### src/rtl/cpu_pkg.sv
`default_nettype none
// ============================================================================
//  Module      : cpu_pkg
//  Description : Shared constants and types for the 16-bit bus-based CPU:
//                word width, register count, ALU operation codes, opcodes
//                and control-FSM state encodings.
//  Revision    : 1.0 - initial release
// ============================================================================
package cpu_pkg;

    localparam int WORD = 16;
    localparam int NREG = 8;

    // ALU operation select, presented on alu_op
    localparam logic [1:0] ALU_NOP = 2'b00;
    localparam logic [1:0] ALU_ADD = 2'b01;
    localparam logic [1:0] ALU_SUB = 2'b10;

    // Opcodes held in IR[15:12]
    localparam logic [3:0] OP_MV  = 4'b0000;
    localparam logic [3:0] OP_MVI = 4'b0001;
    localparam logic [3:0] OP_ADD = 4'b0010;
    localparam logic [3:0] OP_SUB = 4'b0011;

    // Control FSM states
    typedef enum logic [1:0] {
        S_IDLE = 2'd0,
        S_T1   = 2'd1,
        S_T2   = 2'd2,
        S_T3   = 2'd3
    } state_e;

    // Only the four lowest opcodes are implemented
    function automatic logic is_legal(input logic [3:0] op);
        return (op[3:2] == 2'b00);
    endfunction

endpackage : cpu_pkg
`default_nettype wire

### src/rtl/cpu_ctrl_dec3to8.sv
`default_nettype none
// ============================================================================
//  Module      : dec3to8
//  Description : 3-bit to 8-bit one-hot decoder with enable. Output is all
//                zeros when disabled.
//  Revision    : 1.0 - initial release
// ============================================================================
module dec3to8 (
    input  logic       en_i,
    input  logic [2:0] sel_i,
    output logic [7:0] onehot_o
);

    // One-hot decode of the selected register index
    always_comb begin
        onehot_o = 8'b0;
        if (en_i) begin
            onehot_o = 8'b1 << sel_i;
        end
    end

endmodule : dec3to8
`default_nettype wire

### src/rtl/cpu_ctrl.sv
`default_nettype none
// ============================================================================
//  Module      : cpu_ctrl
//  Description : Control-unit FSM for the 16-bit bus-based CPU. Latches an
//                instruction, then sequences MV / MVI / ADD / SUB by driving
//                bus sources, bus sinks and the ALU operation select.
//                Optional macro CTRL_ERR_EN adds a sticky err output that
//                flags execution of an illegal opcode.
//  Revision    : 1.0 - initial release
// ============================================================================
module cpu_ctrl
    import cpu_pkg::*;
(
    input  logic            clk,
    input  logic            resetn,
    input  logic            run,
    input  logic [WORD-1:0] instr,
    output logic            ir_load,
    output logic [NREG-1:0] r_out,
    output logic [NREG-1:0] r_in,
    output logic            din_out,
    output logic            a_in,
    output logic            g_in,
    output logic            g_out,
    output logic [1:0]      alu_op,
    output logic            done
`ifdef CTRL_ERR_EN
    ,
    output logic            err
`endif
);

    state_e          state_q;
    logic [WORD-1:0] ir_q;

    logic [3:0]      opcode;
    logic [7:0]      rx_oh;
    logic [7:0]      ry_oh;
    logic            unused_ir_lo;

    assign opcode       = ir_q[15:12];
    assign unused_ir_lo = ^ir_q[5:0];

    dec3to8 u_dec_rx (
        .en_i     (1'b1),
        .sel_i    (ir_q[11:9]),
        .onehot_o (rx_oh)
    );

    dec3to8 u_dec_ry (
        .en_i     (1'b1),
        .sel_i    (ir_q[8:6]),
        .onehot_o (ry_oh)
    );

    // State register and instruction register; IR only loads from IDLE
    always_ff @(posedge clk or negedge resetn) begin
        if (!resetn) begin
            state_q <= S_IDLE;
            ir_q    <= '0;
        end else begin
            case (state_q)
                S_IDLE: begin
                    if (run) begin
                        ir_q    <= instr;
                        state_q <= S_T1;
                    end
                end
                S_T1: begin
                    if (opcode == OP_ADD || opcode == OP_SUB) begin
                        state_q <= S_T2;
                    end else begin
                        state_q <= S_IDLE;
                    end
                end
                S_T2:    state_q <= S_T3;
                S_T3:    state_q <= S_IDLE;
                default: state_q <= S_IDLE;
            endcase
        end
    end

    // Control decode of (state, IR). Reset forces IDLE asynchronously, so
    // only ir_load (which also depends on run) needs explicit gating.
    always_comb begin
        ir_load = 1'b0;
        r_out   = '0;
        r_in    = '0;
        din_out = 1'b0;
        a_in    = 1'b0;
        g_in    = 1'b0;
        g_out   = 1'b0;
        alu_op  = ALU_NOP;
        done    = 1'b0;
        case (state_q)
            S_IDLE: begin
                ir_load = run & resetn;
            end
            S_T1: begin
                case (opcode)
                    OP_MV: begin
                        r_out = ry_oh;
                        r_in  = rx_oh;
                        done  = 1'b1;
                    end
                    OP_MVI: begin
                        din_out = 1'b1;
                        r_in    = rx_oh;
                        done    = 1'b1;
                    end
                    OP_ADD, OP_SUB: begin
                        r_out = rx_oh;
                        a_in  = 1'b1;
                    end
                    // Illegal opcode: complete without touching the bus
                    default: done = 1'b1;
                endcase
            end
            S_T2: begin
                r_out  = ry_oh;
                g_in   = 1'b1;
                alu_op = (opcode == OP_SUB) ? ALU_SUB : ALU_ADD;
            end
            S_T3: begin
                g_out = 1'b1;
                r_in  = rx_oh;
                done  = 1'b1;
            end
            default: ;
        endcase
    end

`ifdef CTRL_ERR_EN
    logic err_q;

    // Sticky illegal-opcode flag, cleared only by reset
    always_ff @(posedge clk or negedge resetn) begin
        if (!resetn) begin
            err_q <= 1'b0;
        end else if (state_q == S_T1 && !is_legal(opcode)) begin
            err_q <= 1'b1;
        end
    end

    assign err = err_q;
`endif

endmodule : cpu_ctrl
`default_nettype wire

### config.mk
export PLATFORM = ihp-sg13g2
export DESIGN_NAME = cpu_ctrl
export DESIGN_NICKNAME = d
export VERILOG_FILES = /design/src/rtl/cpu_pkg.sv /design/src/rtl/cpu_ctrl_dec3to8.sv /design/src/rtl/cpu_ctrl.sv
export SDC_FILE = /design/constraint.sdc
export NUM_CORES = 1
export LEC_CHECK = 0
export BUFFER_PORTS_ARGS = -buffer_cell sg13g2_buf_2
export CAP_MARGIN = 0
export CORE_AREA = 20 20 84 87
export CTS_CLUSTER_DIAMETER = 40
export CTS_CLUSTER_SIZE = 6
export DETAILED_ROUTE_END_ITERATION = 8
export DIE_AREA = 0 0 104 107
export GPL_TIMING_DRIVEN = 1
export HOLD_SLACK_MARGIN = 0.03
export SYNTH_ARGS = -nofsm -noshare
export SYNTH_HDL_FRONTEND = slang
export SYNTH_SLANG_ARGS = --single-unit
### constraint.sdc
create_clock -name clk -period 1.2 [get_ports clk]
set_clock_uncertainty 0.15 [all_clocks]
set_input_delay 0 -clock clk [delete_from_list [all_inputs] [get_ports clk]]
set_output_delay 0 -clock clk [all_outputs]
set_load 0.02 [all_outputs]
==> results of run 1 <==
cells in the mapped netlist:
cell type / instances
inv_2: 1
nor2_1: 7
nand2b_1: 7
nand3_1: 2
a21oi_1: 2
nand2b_2: 1
nand2_1: 6
nor4_2: 1
nor3_1: 6
buf_2: 1
nor3_2: 1
dfrbpq_1: 12
and2_1: 2
nor4_1: 2
inv_1: 7
nor2b_1: 3
nand4_1: 1
nand3b_1: 1
or2_1: 5
or4_1: 1
mux2_1: 7
o21ai_1: 16
final timing paths:
kind / startpoint / endpoint
min in group asynchronous: resetn / state_q[0]
hold reg to reg: state_q[1] / state_q[1]
setup reg to reg: state_q[0] / ir_q[6]
setup / recovery: state_q[1] / r_out[2]
max in group asynchronous: resetn / ir_q[10]
hold / removal: state_q[1] / state_q[1]
metrics by stage:
step | setup WS [ns] | cells | util, %
global placement | 0.128 | 134 | 42.3
CTS | -0.0310 | 156 | 49.6
detailed placement | 0.109 | 134 | 42.3
finish | -0.0369 | 159 | 52.2
global route | -0.0997 | 159 | 52.2
floorplan | 0.175 | 92 | -
worst max-delay path, stage by stage (launching register included):
cell	delay, ns
dfrbpq_2	0.21
nand2b_2	0.11
nor4_2	0.15
o21ai_1	0.16
o21ai_1	0.15
buf_2	0.13
state kept, by name, indices dropped and copies added (netlist names):
register and flops:
state_q 2, ir_q 10
kinds of logic after synthesis:
family          after synthesis
mux                           7
buf+inv                       9
flops                        12
simple gates                 46
compound gates               18
timing repair:
action	4_1_cts	5_1_grt
endpoints found under the hold margin	17	0
endpoints found under the setup margin	10	18
setup buffers	7	3
resized for setup	5	15
pin swaps	12	8
hold buffers	12	0
cell type report:
class | instances | area, um^2
sequential | 12 | 595
clock buffer | 3 | 27.2
multi-input combinational | 71 | 786
inverter | 8 | 45.4
timing repair buffer | 65 | 689
fill | 248 | 1960
power breakdown:
group | internal (mW) | total (mW) | switching (mW)
registers | 0.814 | 0.981 | 0.167
clock network | 0.0502 | 0.132 | 0.0819
logic | 0.447 | 0.909 | 0.463
layer usage:
| layer | track usage (%) | up-vias | part of all wire, % |
|---|---|---|---|
| Metal5 | 0 | - | 0 |
| Metal4 | 0 | 0 | 2.1 |
| Metal3 | 7.18 | 20 | 43 |
| Metal2 | 11.8 | 406 | 55 |
| Metal1 | - | 460 | - |
==> qor.yml, run 1 <==
ios: 43
synth_fp_nets: 111
wl_metal3_um: 1620
power_mw: 2.02
post-route-drc-count: 0
core_area_um2: 4100
grt_max_degree: 9
cts_sinks: 12
dr.pass1.iters: 4
grt_pass1_vias: 866
violations: "setup timing"
period_needed_ns: 1.24
area_growth_pct: 56.8
initial_core_util_pct: 33.3
insertion_delay_ns: 0.17
status: "complete, but fails checks"
ant_nets: 0
ys_seq_area_share_pct: 43.0
final_common_cell: "buf_2"
synth_area_um2: 1370
path_clk_slew_ns: 0.07
layout_setup_ws_ns: -0.0369
cap_violations: 0
antenna_found_initial: 0
yosysTopAreaCellShare_pct: 43.0
rsz0062_at_grt: "yes"
avgSynthCellArea_um2: 14.9
final.period_utilization_pct: 103
grt_overflow: 0
yosysTopAreaCell: "dfrbpq_1"
relSlewSlack_pct: 90.9
rows: 17
dpl_cell_area_um2: 1740
wl_metal2_um: 2080
antenna_cells: 0
tritoncts: "built"
grt.total_usage_pct: 4.57
synthMuxAreaShare_pct: 9.30
wl_per_cell_um: 23.7
crit_type: "flop to output pin"
ys_ff_latch: 12
p_leak_nw: 136
tns_ns: -0.123
drive_gt1_share_pct: 39.6
crit_fanout: 4
nets: 180
wl_metal4_um: 79
cts_buffers: 3
hold_slack_ns: 0.186
syn_inst: 92
synth_compound_area_share_pct: 12.0
drt_iter0_drc: 59
drt_wl_total_um: 3770
die-area_um2: 11100
dp_hpwl_um: 2770
hp-class: "flop to flop"
arrival_ns: 1.09
place_congestion: 0.527
port_buffers: 36
die_h_um: 107
clock_path_buffers: 2
reg2reg_depth: 5
cp-end-kind: "output pin"
synth.area.top_cells: "dfrbpq_1 (43%), o21ai_1 (11%), mux2_1 (9.3%), nand2b_1 (4.6%), nor3_1 (4.0%)"
holdPathStages: 2
final_cell_mix: "buf_2 (41), o21ai_1 (16), dlygate4sd3_1 (12), buf_1 (12), dfrbpq_1 (8)"
synthXorXnorAreaFrac_pct: 0
vdd_drop_max_mv: 7.80
slew_viol_final: 0
fp.dieW_um: 104
ys_warn_count: 1
design_area_um2: 2140
cts_root_buf: "buf_2"
viasPerCell: 5.57
yosysUniqueCellTypes: 22
htreeDepth: 1
fmax_ghz: 0.808
synth_comb_area_leader: "simple AND/OR/NAND/NOR gates"
powerDensity_nw_per_um2: 944
drv_fanout: 0
tightest_slew_ns: 0.229
yosys.area_share.simple_pct: 31.7
num_vias: 886
grt_pass1_wl_um: 5420
hold_violations: 0
startpoint_type: "flop"
ff2ff_setup_slack_ns: 0.08
critical_path_required_ns: 1.05
nWellTaps: 0
setup_viol: 9
No activity file was read; power rests on OpenSTA's default activity.
==> inputs of run 2 (changes only) <==
REMOVE_ABC_BUFFERS = 1   (was default)
==> run 2 against run 1 <==
Effect of this change: the run still ends with setup timing unresolved; core utilization shrank 1.5 points; die area unchanged; power decreased by 3.1%.
==> qor.yml, run 2 (synthesis gave the netlist of run 1 again) <==
critPathLaunch: "state_q[1]"  # unchanged
grt_pass1_vias: 858  # was 866
p_leak_nw: 137  # was 136 nW
drive_gt1_share_pct: 33.8  # was 39.6%
cts_buffers: 3  # unchanged
r2r-end: "ir_q[10]"  # was ir_q[6]
worstReg2RegStart: "state_q[1]"  # was state_q[0]
grt_max_degree: 9  # unchanged
path_clk_slew_ns: 0.07  # about the same
die_h_um: 107  # unchanged
final_common_cell: "buf_2"  # unchanged
relSlewSlack_pct: 90.3  # was 90.9%
design_area_um2: 2080  # was 2140 um^2
cts_root_buf: "buf_2"  # unchanged
tightest_slew_ns: 0.242  # was 0.229 ns
largest_register_ffs: 10  # unchanged
drt_wl_total_um: 3800  # was 3770 um
vdd_drop_max_mv: 7.25  # was 7.80 mV
arrival_ns: 1.06  # was 1.09 ns
place_congestion: 0.528  # was 0.527
antenna_cells: 0  # unchanged
n_fill_cell: 261  # was 248
initial_core_util_pct: 33.3  # unchanged
dp_hpwl_um: 2890  # was 2770 um
dpl_cell_area_um2: 1740  # about the same
die-area_um2: 11100  # unchanged
reg2reg_depth: 5  # unchanged
critical_path_required_ns: 1.05  # about the same
drv_fanout: 0  # unchanged
layout_setup_ws_ns: -0.0116  # was -0.0369 ns
clock_path_buffers: 2  # unchanged
period_needed_ns: 1.21  # was 1.24 ns
drt_iter0_drc: 61  # was 59
final.period_utilization_pct: 101  # was 103%
ios: 43  # unchanged
power_mw: 1.96  # was 2.02 mW
antenna_found_initial: 0  # unchanged
dr.pass1.iters: 4  # unchanged
cp-endpoint: "r_out[6]"  # was r_out[2]
violations: "setup timing"  # unchanged
nets: 181  # was 180
area_growth_pct: 52.5  # was 56.8%
hp-class: "flop to flop"  # unchanged
fp.dieW_um: 104  # unchanged
core_area_um2: 4100  # unchanged
wl_per_cell_um: 23.8  # was 23.7 um
htreeDepth: 1  # unchanged
final_cell_mix: "buf_2 (43), o21ai_1 (16), buf_1 (13), dlygate4sd3_1 (12), dfrbpq_1 (8)"  # was buf_2 (41), o21ai_1 (16), dlygate4sd3_1 (12), buf_1 (12), dfrbpq_1 (8)
hold_violations: 0  # unchanged
setup_viol: 5  # was 9
ff2ff_setup_slack_ns: 0.05  # was 0.08 ns
insertion_delay_ns: 0.16  # was 0.17 ns
cp-end-kind: "output pin"  # unchanged
nWellTaps: 0  # unchanged
slew_viol_final: 0  # unchanged
num_vias: 859  # was 886
rsz0062_at_grt: "yes"  # unchanged
crit_fanout: 4  # unchanged
grt_pass1_wl_um: 5590  # was 5420 um
powerDensity_nw_per_um2: 941  # was 944 nW/um^2
regMostFlops: "ir_q"  # unchanged
grt_overflow: 0  # unchanged
port_buffers: 36  # unchanged
tns_ns: -0.0341  # was -0.123 ns
ant_nets: 0  # unchanged
rows: 17  # unchanged
startpoint_type: "flop"  # unchanged
cts_sinks: 12  # unchanged
cap_violations: 0  # unchanged
reg_top3: "ir_q: 10 flops, state_q: 2 flops"  # unchanged
fmax_ghz: 0.825  # was 0.808 GHz
tritoncts: "built"  # unchanged
status: "complete, but fails checks"  # unchanged
viasPerCell: 5.37  # was 5.57
post-route-drc-count: 0  # unchanged
crit_type: "flop to output pin"  # unchanged
grt.total_usage_pct: 4.69  # was 4.57%
run 2: cell types whose count changed in the layout (fill, tap and decap cells not counted), sizes merged:
| cell | previous run | this run |
|---|---|---|
| buf | 56 | 57 |
run 2: area by class of cell:
class	instances	area (um^2)	share of cell area, %
Multi-Input combinational cell	71	738	35.5
Timing Repair Buffer	66	677	32.5
Sequential cell	12	595	28.6
Inverter	8	45.4	2.18
Clock buffer	3	27.2	1.31
run 2: through the flow:
stage / cells / worst slack [ns] / utilization, % / hold WS (ns)
final: 160 / -0.0116 / 50.8 / 0.161
after floorplan: 91 / 0.139 / - / -0.0545
after CTS: 154 / -0.0261 / 49.2 / 0.180
after detailed placement: 133 / 0.0714 / 42.5 / 0.0151
after global placement: 133 / 0.152 / 42.5 / 0.0133
after global routing: 160 / -0.114 / 50.8 / 0.188
run 2: per-layer routing:
layer | vias to the layer above | wire length (um) | track usage, %
Metal5 | - | 0 | 0
Metal4 | 0 | 62 | 0
Metal3 | 15 | 1550 | 6.56
Metal2 | 383 | 2190 | 13.3
Metal1 | 461 | - | -
run 2: repair_timing:
| item | 4_1_cts | 5_1_grt |
|---|---|---|
| setup buffers | 6 | 6 |
| endpoints found under the hold margin | 16 | 0 |
| hold buffers | 12 | 0 |
| gates cloned | 0 | 0 |
| endpoints found under the setup margin | 12 | 19 |
| pin swaps | 10 | 6 |
| gates resized for setup | 4 | 4 |
run 2: how the worst min path moves through the flow:
| stage | start | endpoint | cells after the start |
|---|---|---|---|
| floorplan | resetn | ir_q[10] | 0 |
| global placement | instr[12] | ir_q[12] | 3 |
| detailed placement | instr[12] | ir_q[12] | 3 |
| CTS | state_q[0] | state_q[0] | 1 |
| global route | state_q[0] | state_q[0] | 1 |
| finish | state_q[0] | state_q[0] | 1 |
run 2: critical path, stage by stage (launching register included):
cell and delay (ns):
dfrbpq_2 0.21, nand2b_2 0.11, nor4_2 0.15, o21ai_1 0.17, o21ai_1 0.13, buf_2 0.13
run 2: where the power goes:
part | total (mW) | internal (mW) | switching (mW)
Combinational | 0.862 | 0.415 | 0.447
Sequential | 0.968 | 0.814 | 0.154
Clock | 0.130 | 0.0501 | 0.0798
Total | 1.96 | 1.28 | 0.681
==> inputs of run 3 (changes only) <==
clock period = 1.5 ns   (was 1.2 ns; I/O delays follow)
==> run 3 against run 2 <==
Effect of this change: the flow now finishes without violations; core utilization fell by 1.8 points; power is 24% lower; register-to-register slack gained 0.13 ns; critical path type unchanged.
==> qor.yml, run 3 (synthesis gave the netlist of run 1 again) <==
nWellTaps: 0  # unchanged
crit_fanout: 8  # was 4
dpl_cell_area_um2: 1710  # was 1740 um^2
initial_core_util_pct: 33.3  # unchanged
cpMaxStageDelayCell: "dfrbpq_1"  # was dfrbpq_2
setup_viol: 0  # was 5
stdcell_count: 150  # was 160
grt.total_usage_pct: 4.50  # was 4.69%
core_area_um2: 4100  # unchanged
rows: 17  # unchanged
worstPathCellList: "nand2b_2 -> nor4_2 -> o21ai_1 -> buf_4 -> o21ai_1 -> buf_2"  # was nand2b_2 -> nor4_2 -> o21ai_1 -> o21ai_1 -> buf_2
relSlewSlack_pct: 90.8  # was 90.3%
ios: 43  # unchanged
vdd_drop_max_mv: 7.84  # was 7.25 mV
p_leak_nw: 142  # was 137 nW
hp-class: "flop to flop"  # unchanged
cts_resized: 0  # was 4
layout_setup_ws_ns: 0.123  # was -0.0116 ns
final_common_cell: "buf_2"  # unchanged
register_area_um2: 588  # was 595 um^2
hold_slack_ns: 0.190  # was 0.161 ns
slew_viol_final: 0  # unchanged
cts_root_buf: "buf_2"  # unchanged
cts_sinks: 12  # unchanged
multi_input_area_um2: 724  # was 738 um^2
wl_per_cell_um: 23.4  # was 23.8 um
nets: 171  # was 181
path_clk_slew_ns: 0.06  # was 0.07 ns
largest_register_ffs: 10  # unchanged
post-route-drc-count: 0  # unchanged
tightest_slew_ns: 0.231  # was 0.242 ns
dp_slack_ns: 0.284  # was 0.0714 ns
tns_ns: 0  # was -0.0341 ns
fmax_ghz: 0.726
critical_path_required_ns: 1.35  # was 1.05 ns
drive_gt1_share_pct: 30.7  # was 33.8%
cts_buffers: 3  # unchanged
regMostFlops: "ir_q"  # unchanged
final_cell_mix: "buf_2 (40), o21ai_1 (16), dlygate4sd3_1 (15), dfrbpq_1 (12)"  # was buf_2 (43), o21ai_1 (16), buf_1 (13), dlygate4sd3_1 (12), dfrbpq_1 (8)
htreeDepth: 1  # unchanged
insertion_delay_ns: 0.16  # about the same
area_growth_pct: 47.0  # was 52.5%
hold_violations: 0  # unchanged
dp_hpwl_um: 2760  # was 2890 um
drt_wl_total_um: 3510  # was 3800 um
cp-end-kind: "output pin"  # unchanged
drt_iter0_drc: 27  # was 61
port_buffers: 36  # unchanged
drv_fanout: 0  # unchanged
reg_top3: "ir_q: 10 flops, state_q: 2 flops"  # unchanged
die-area_um2: 11100  # unchanged
cpMostUsedCell: "o21ai_1"  # unchanged
viasPerCell: 5.42  # was 5.37
final.period_utilization_pct: 91.8
status: "complete, no violations"  # was complete, but fails checks
grt_pass1_vias: 836  # was 858
die_h_um: 107  # unchanged
antenna_cells: 0  # unchanged
arrival_ns: 1.23  # was 1.06 ns
ff2ff_setup_slack_ns: 0.18  # was 0.05 ns
crit_type: "flop to output pin"  # unchanged
place_inst: 130  # was 133
cap_violations: 0  # unchanged
startpoint_type: "flop"  # unchanged
powerDensity_nw_per_um2: 745  # was 941 nW/um^2
tritoncts: "built"  # unchanged
grt_max_degree: 9  # unchanged
antenna_found_initial: 0  # unchanged
place_congestion: 0.526  # was 0.528
rsz0062_at_grt: "no"  # was yes
max_stage_delay_ns: 0.26  # was 0.21 ns
dr.pass1.iters: 4  # unchanged
fp.dieW_um: 104  # unchanged
clock_path_buffers: 2  # unchanged
num_vias: 813  # was 859
grt_pass1_wl_um: 5360  # was 5590 um
design_area_um2: 2010  # was 2080 um^2
ant_nets: 0  # unchanged
n_fill_cell: 261  # unchanged
grt_overflow: 0  # unchanged
period_needed_ns: 1.38
==> run 3: changes by cell type in the layout (fill, tap and decap cells not counted) <==
cell	change
buf_1	-11
dfrbpq_1	+4
buf_8	-1
dfrbpq_2	-4
buf_2	-3
nor2_1	+1
nor4_1	+1
buf_4	+2
nor4_2	-1
dlygate4sd3_1	+3
nor2_2	-1
==> run 3: layout make-up <==
| cell class | count | area share (%) |
|---|---|---|
| Clock buffer | 3 | 1.36 |
| Inverter | 8 | 2.26 |
| Multi-Input combinational cell | 71 | 36.0 |
| Sequential cell | 12 | 29.3 |
| Timing Repair Buffer | 56 | 31.1 |
==> run 3: routing by layer <==
layer | track usage (%) | share of wire, % | vias up | wire length, um
Metal1 | - | - | 441 | -
Metal2 | 12.3 | 58 | 367 | 2040
Metal3 | 6.56 | 41 | 5 | 1450
Metal4 | 0 | 0.40 | 0 | 14
Metal5 | 0 | 0 | - | 0
==> run 3: through the flow <==
step	power [mW]	utilization, %
finish	1.50	49.0
global route	1.59	49.0
CTS	1.48	48.3
detailed placement	1.33	41.6
global placement	1.31	41.6
floorplan	1.14	-
==> run 3: where the power goes <==
part | switching (mW) | internal [mW]
combinational | 0.308 | 0.310
sequential | 0.136 | 0.642
clock | 0.0597 | 0.0400
==> run 3: worst paths after layout <==
check,cells after the start,end,start
worst max-delay path,6,r_out[3],state_q[1]
worst min-delay path,2,ir_q[7],ir_q[7]
worst max register to register,3,ir_q[9],state_q[1]
worst min register to register,2,ir_q[7],ir_q[7]
max in group asynchronous,3,state_q[1],resetn
min in group asynchronous,2,ir_q[12],resetn
==> run 3: timing repair <==
| action | 4_1_cts | 5_1_grt |
|---|---|---|
| hold endpoints to repair | 16 | 0 |
| hold buffers | 15 | 0 |
| endpoints found under the setup margin | 0 | 4 |
| setup buffers | 0 | 2 |
==> run 3: critical path: cells and delay by family, from the launching register on <==
kind,cells,cell delay [ns]
buffers and inverters,2,0.23
AO/OA/AOI/OAI,2,0.21
AND/OR/NAND/NOR,2,0.36
flip-flops,1,0.26
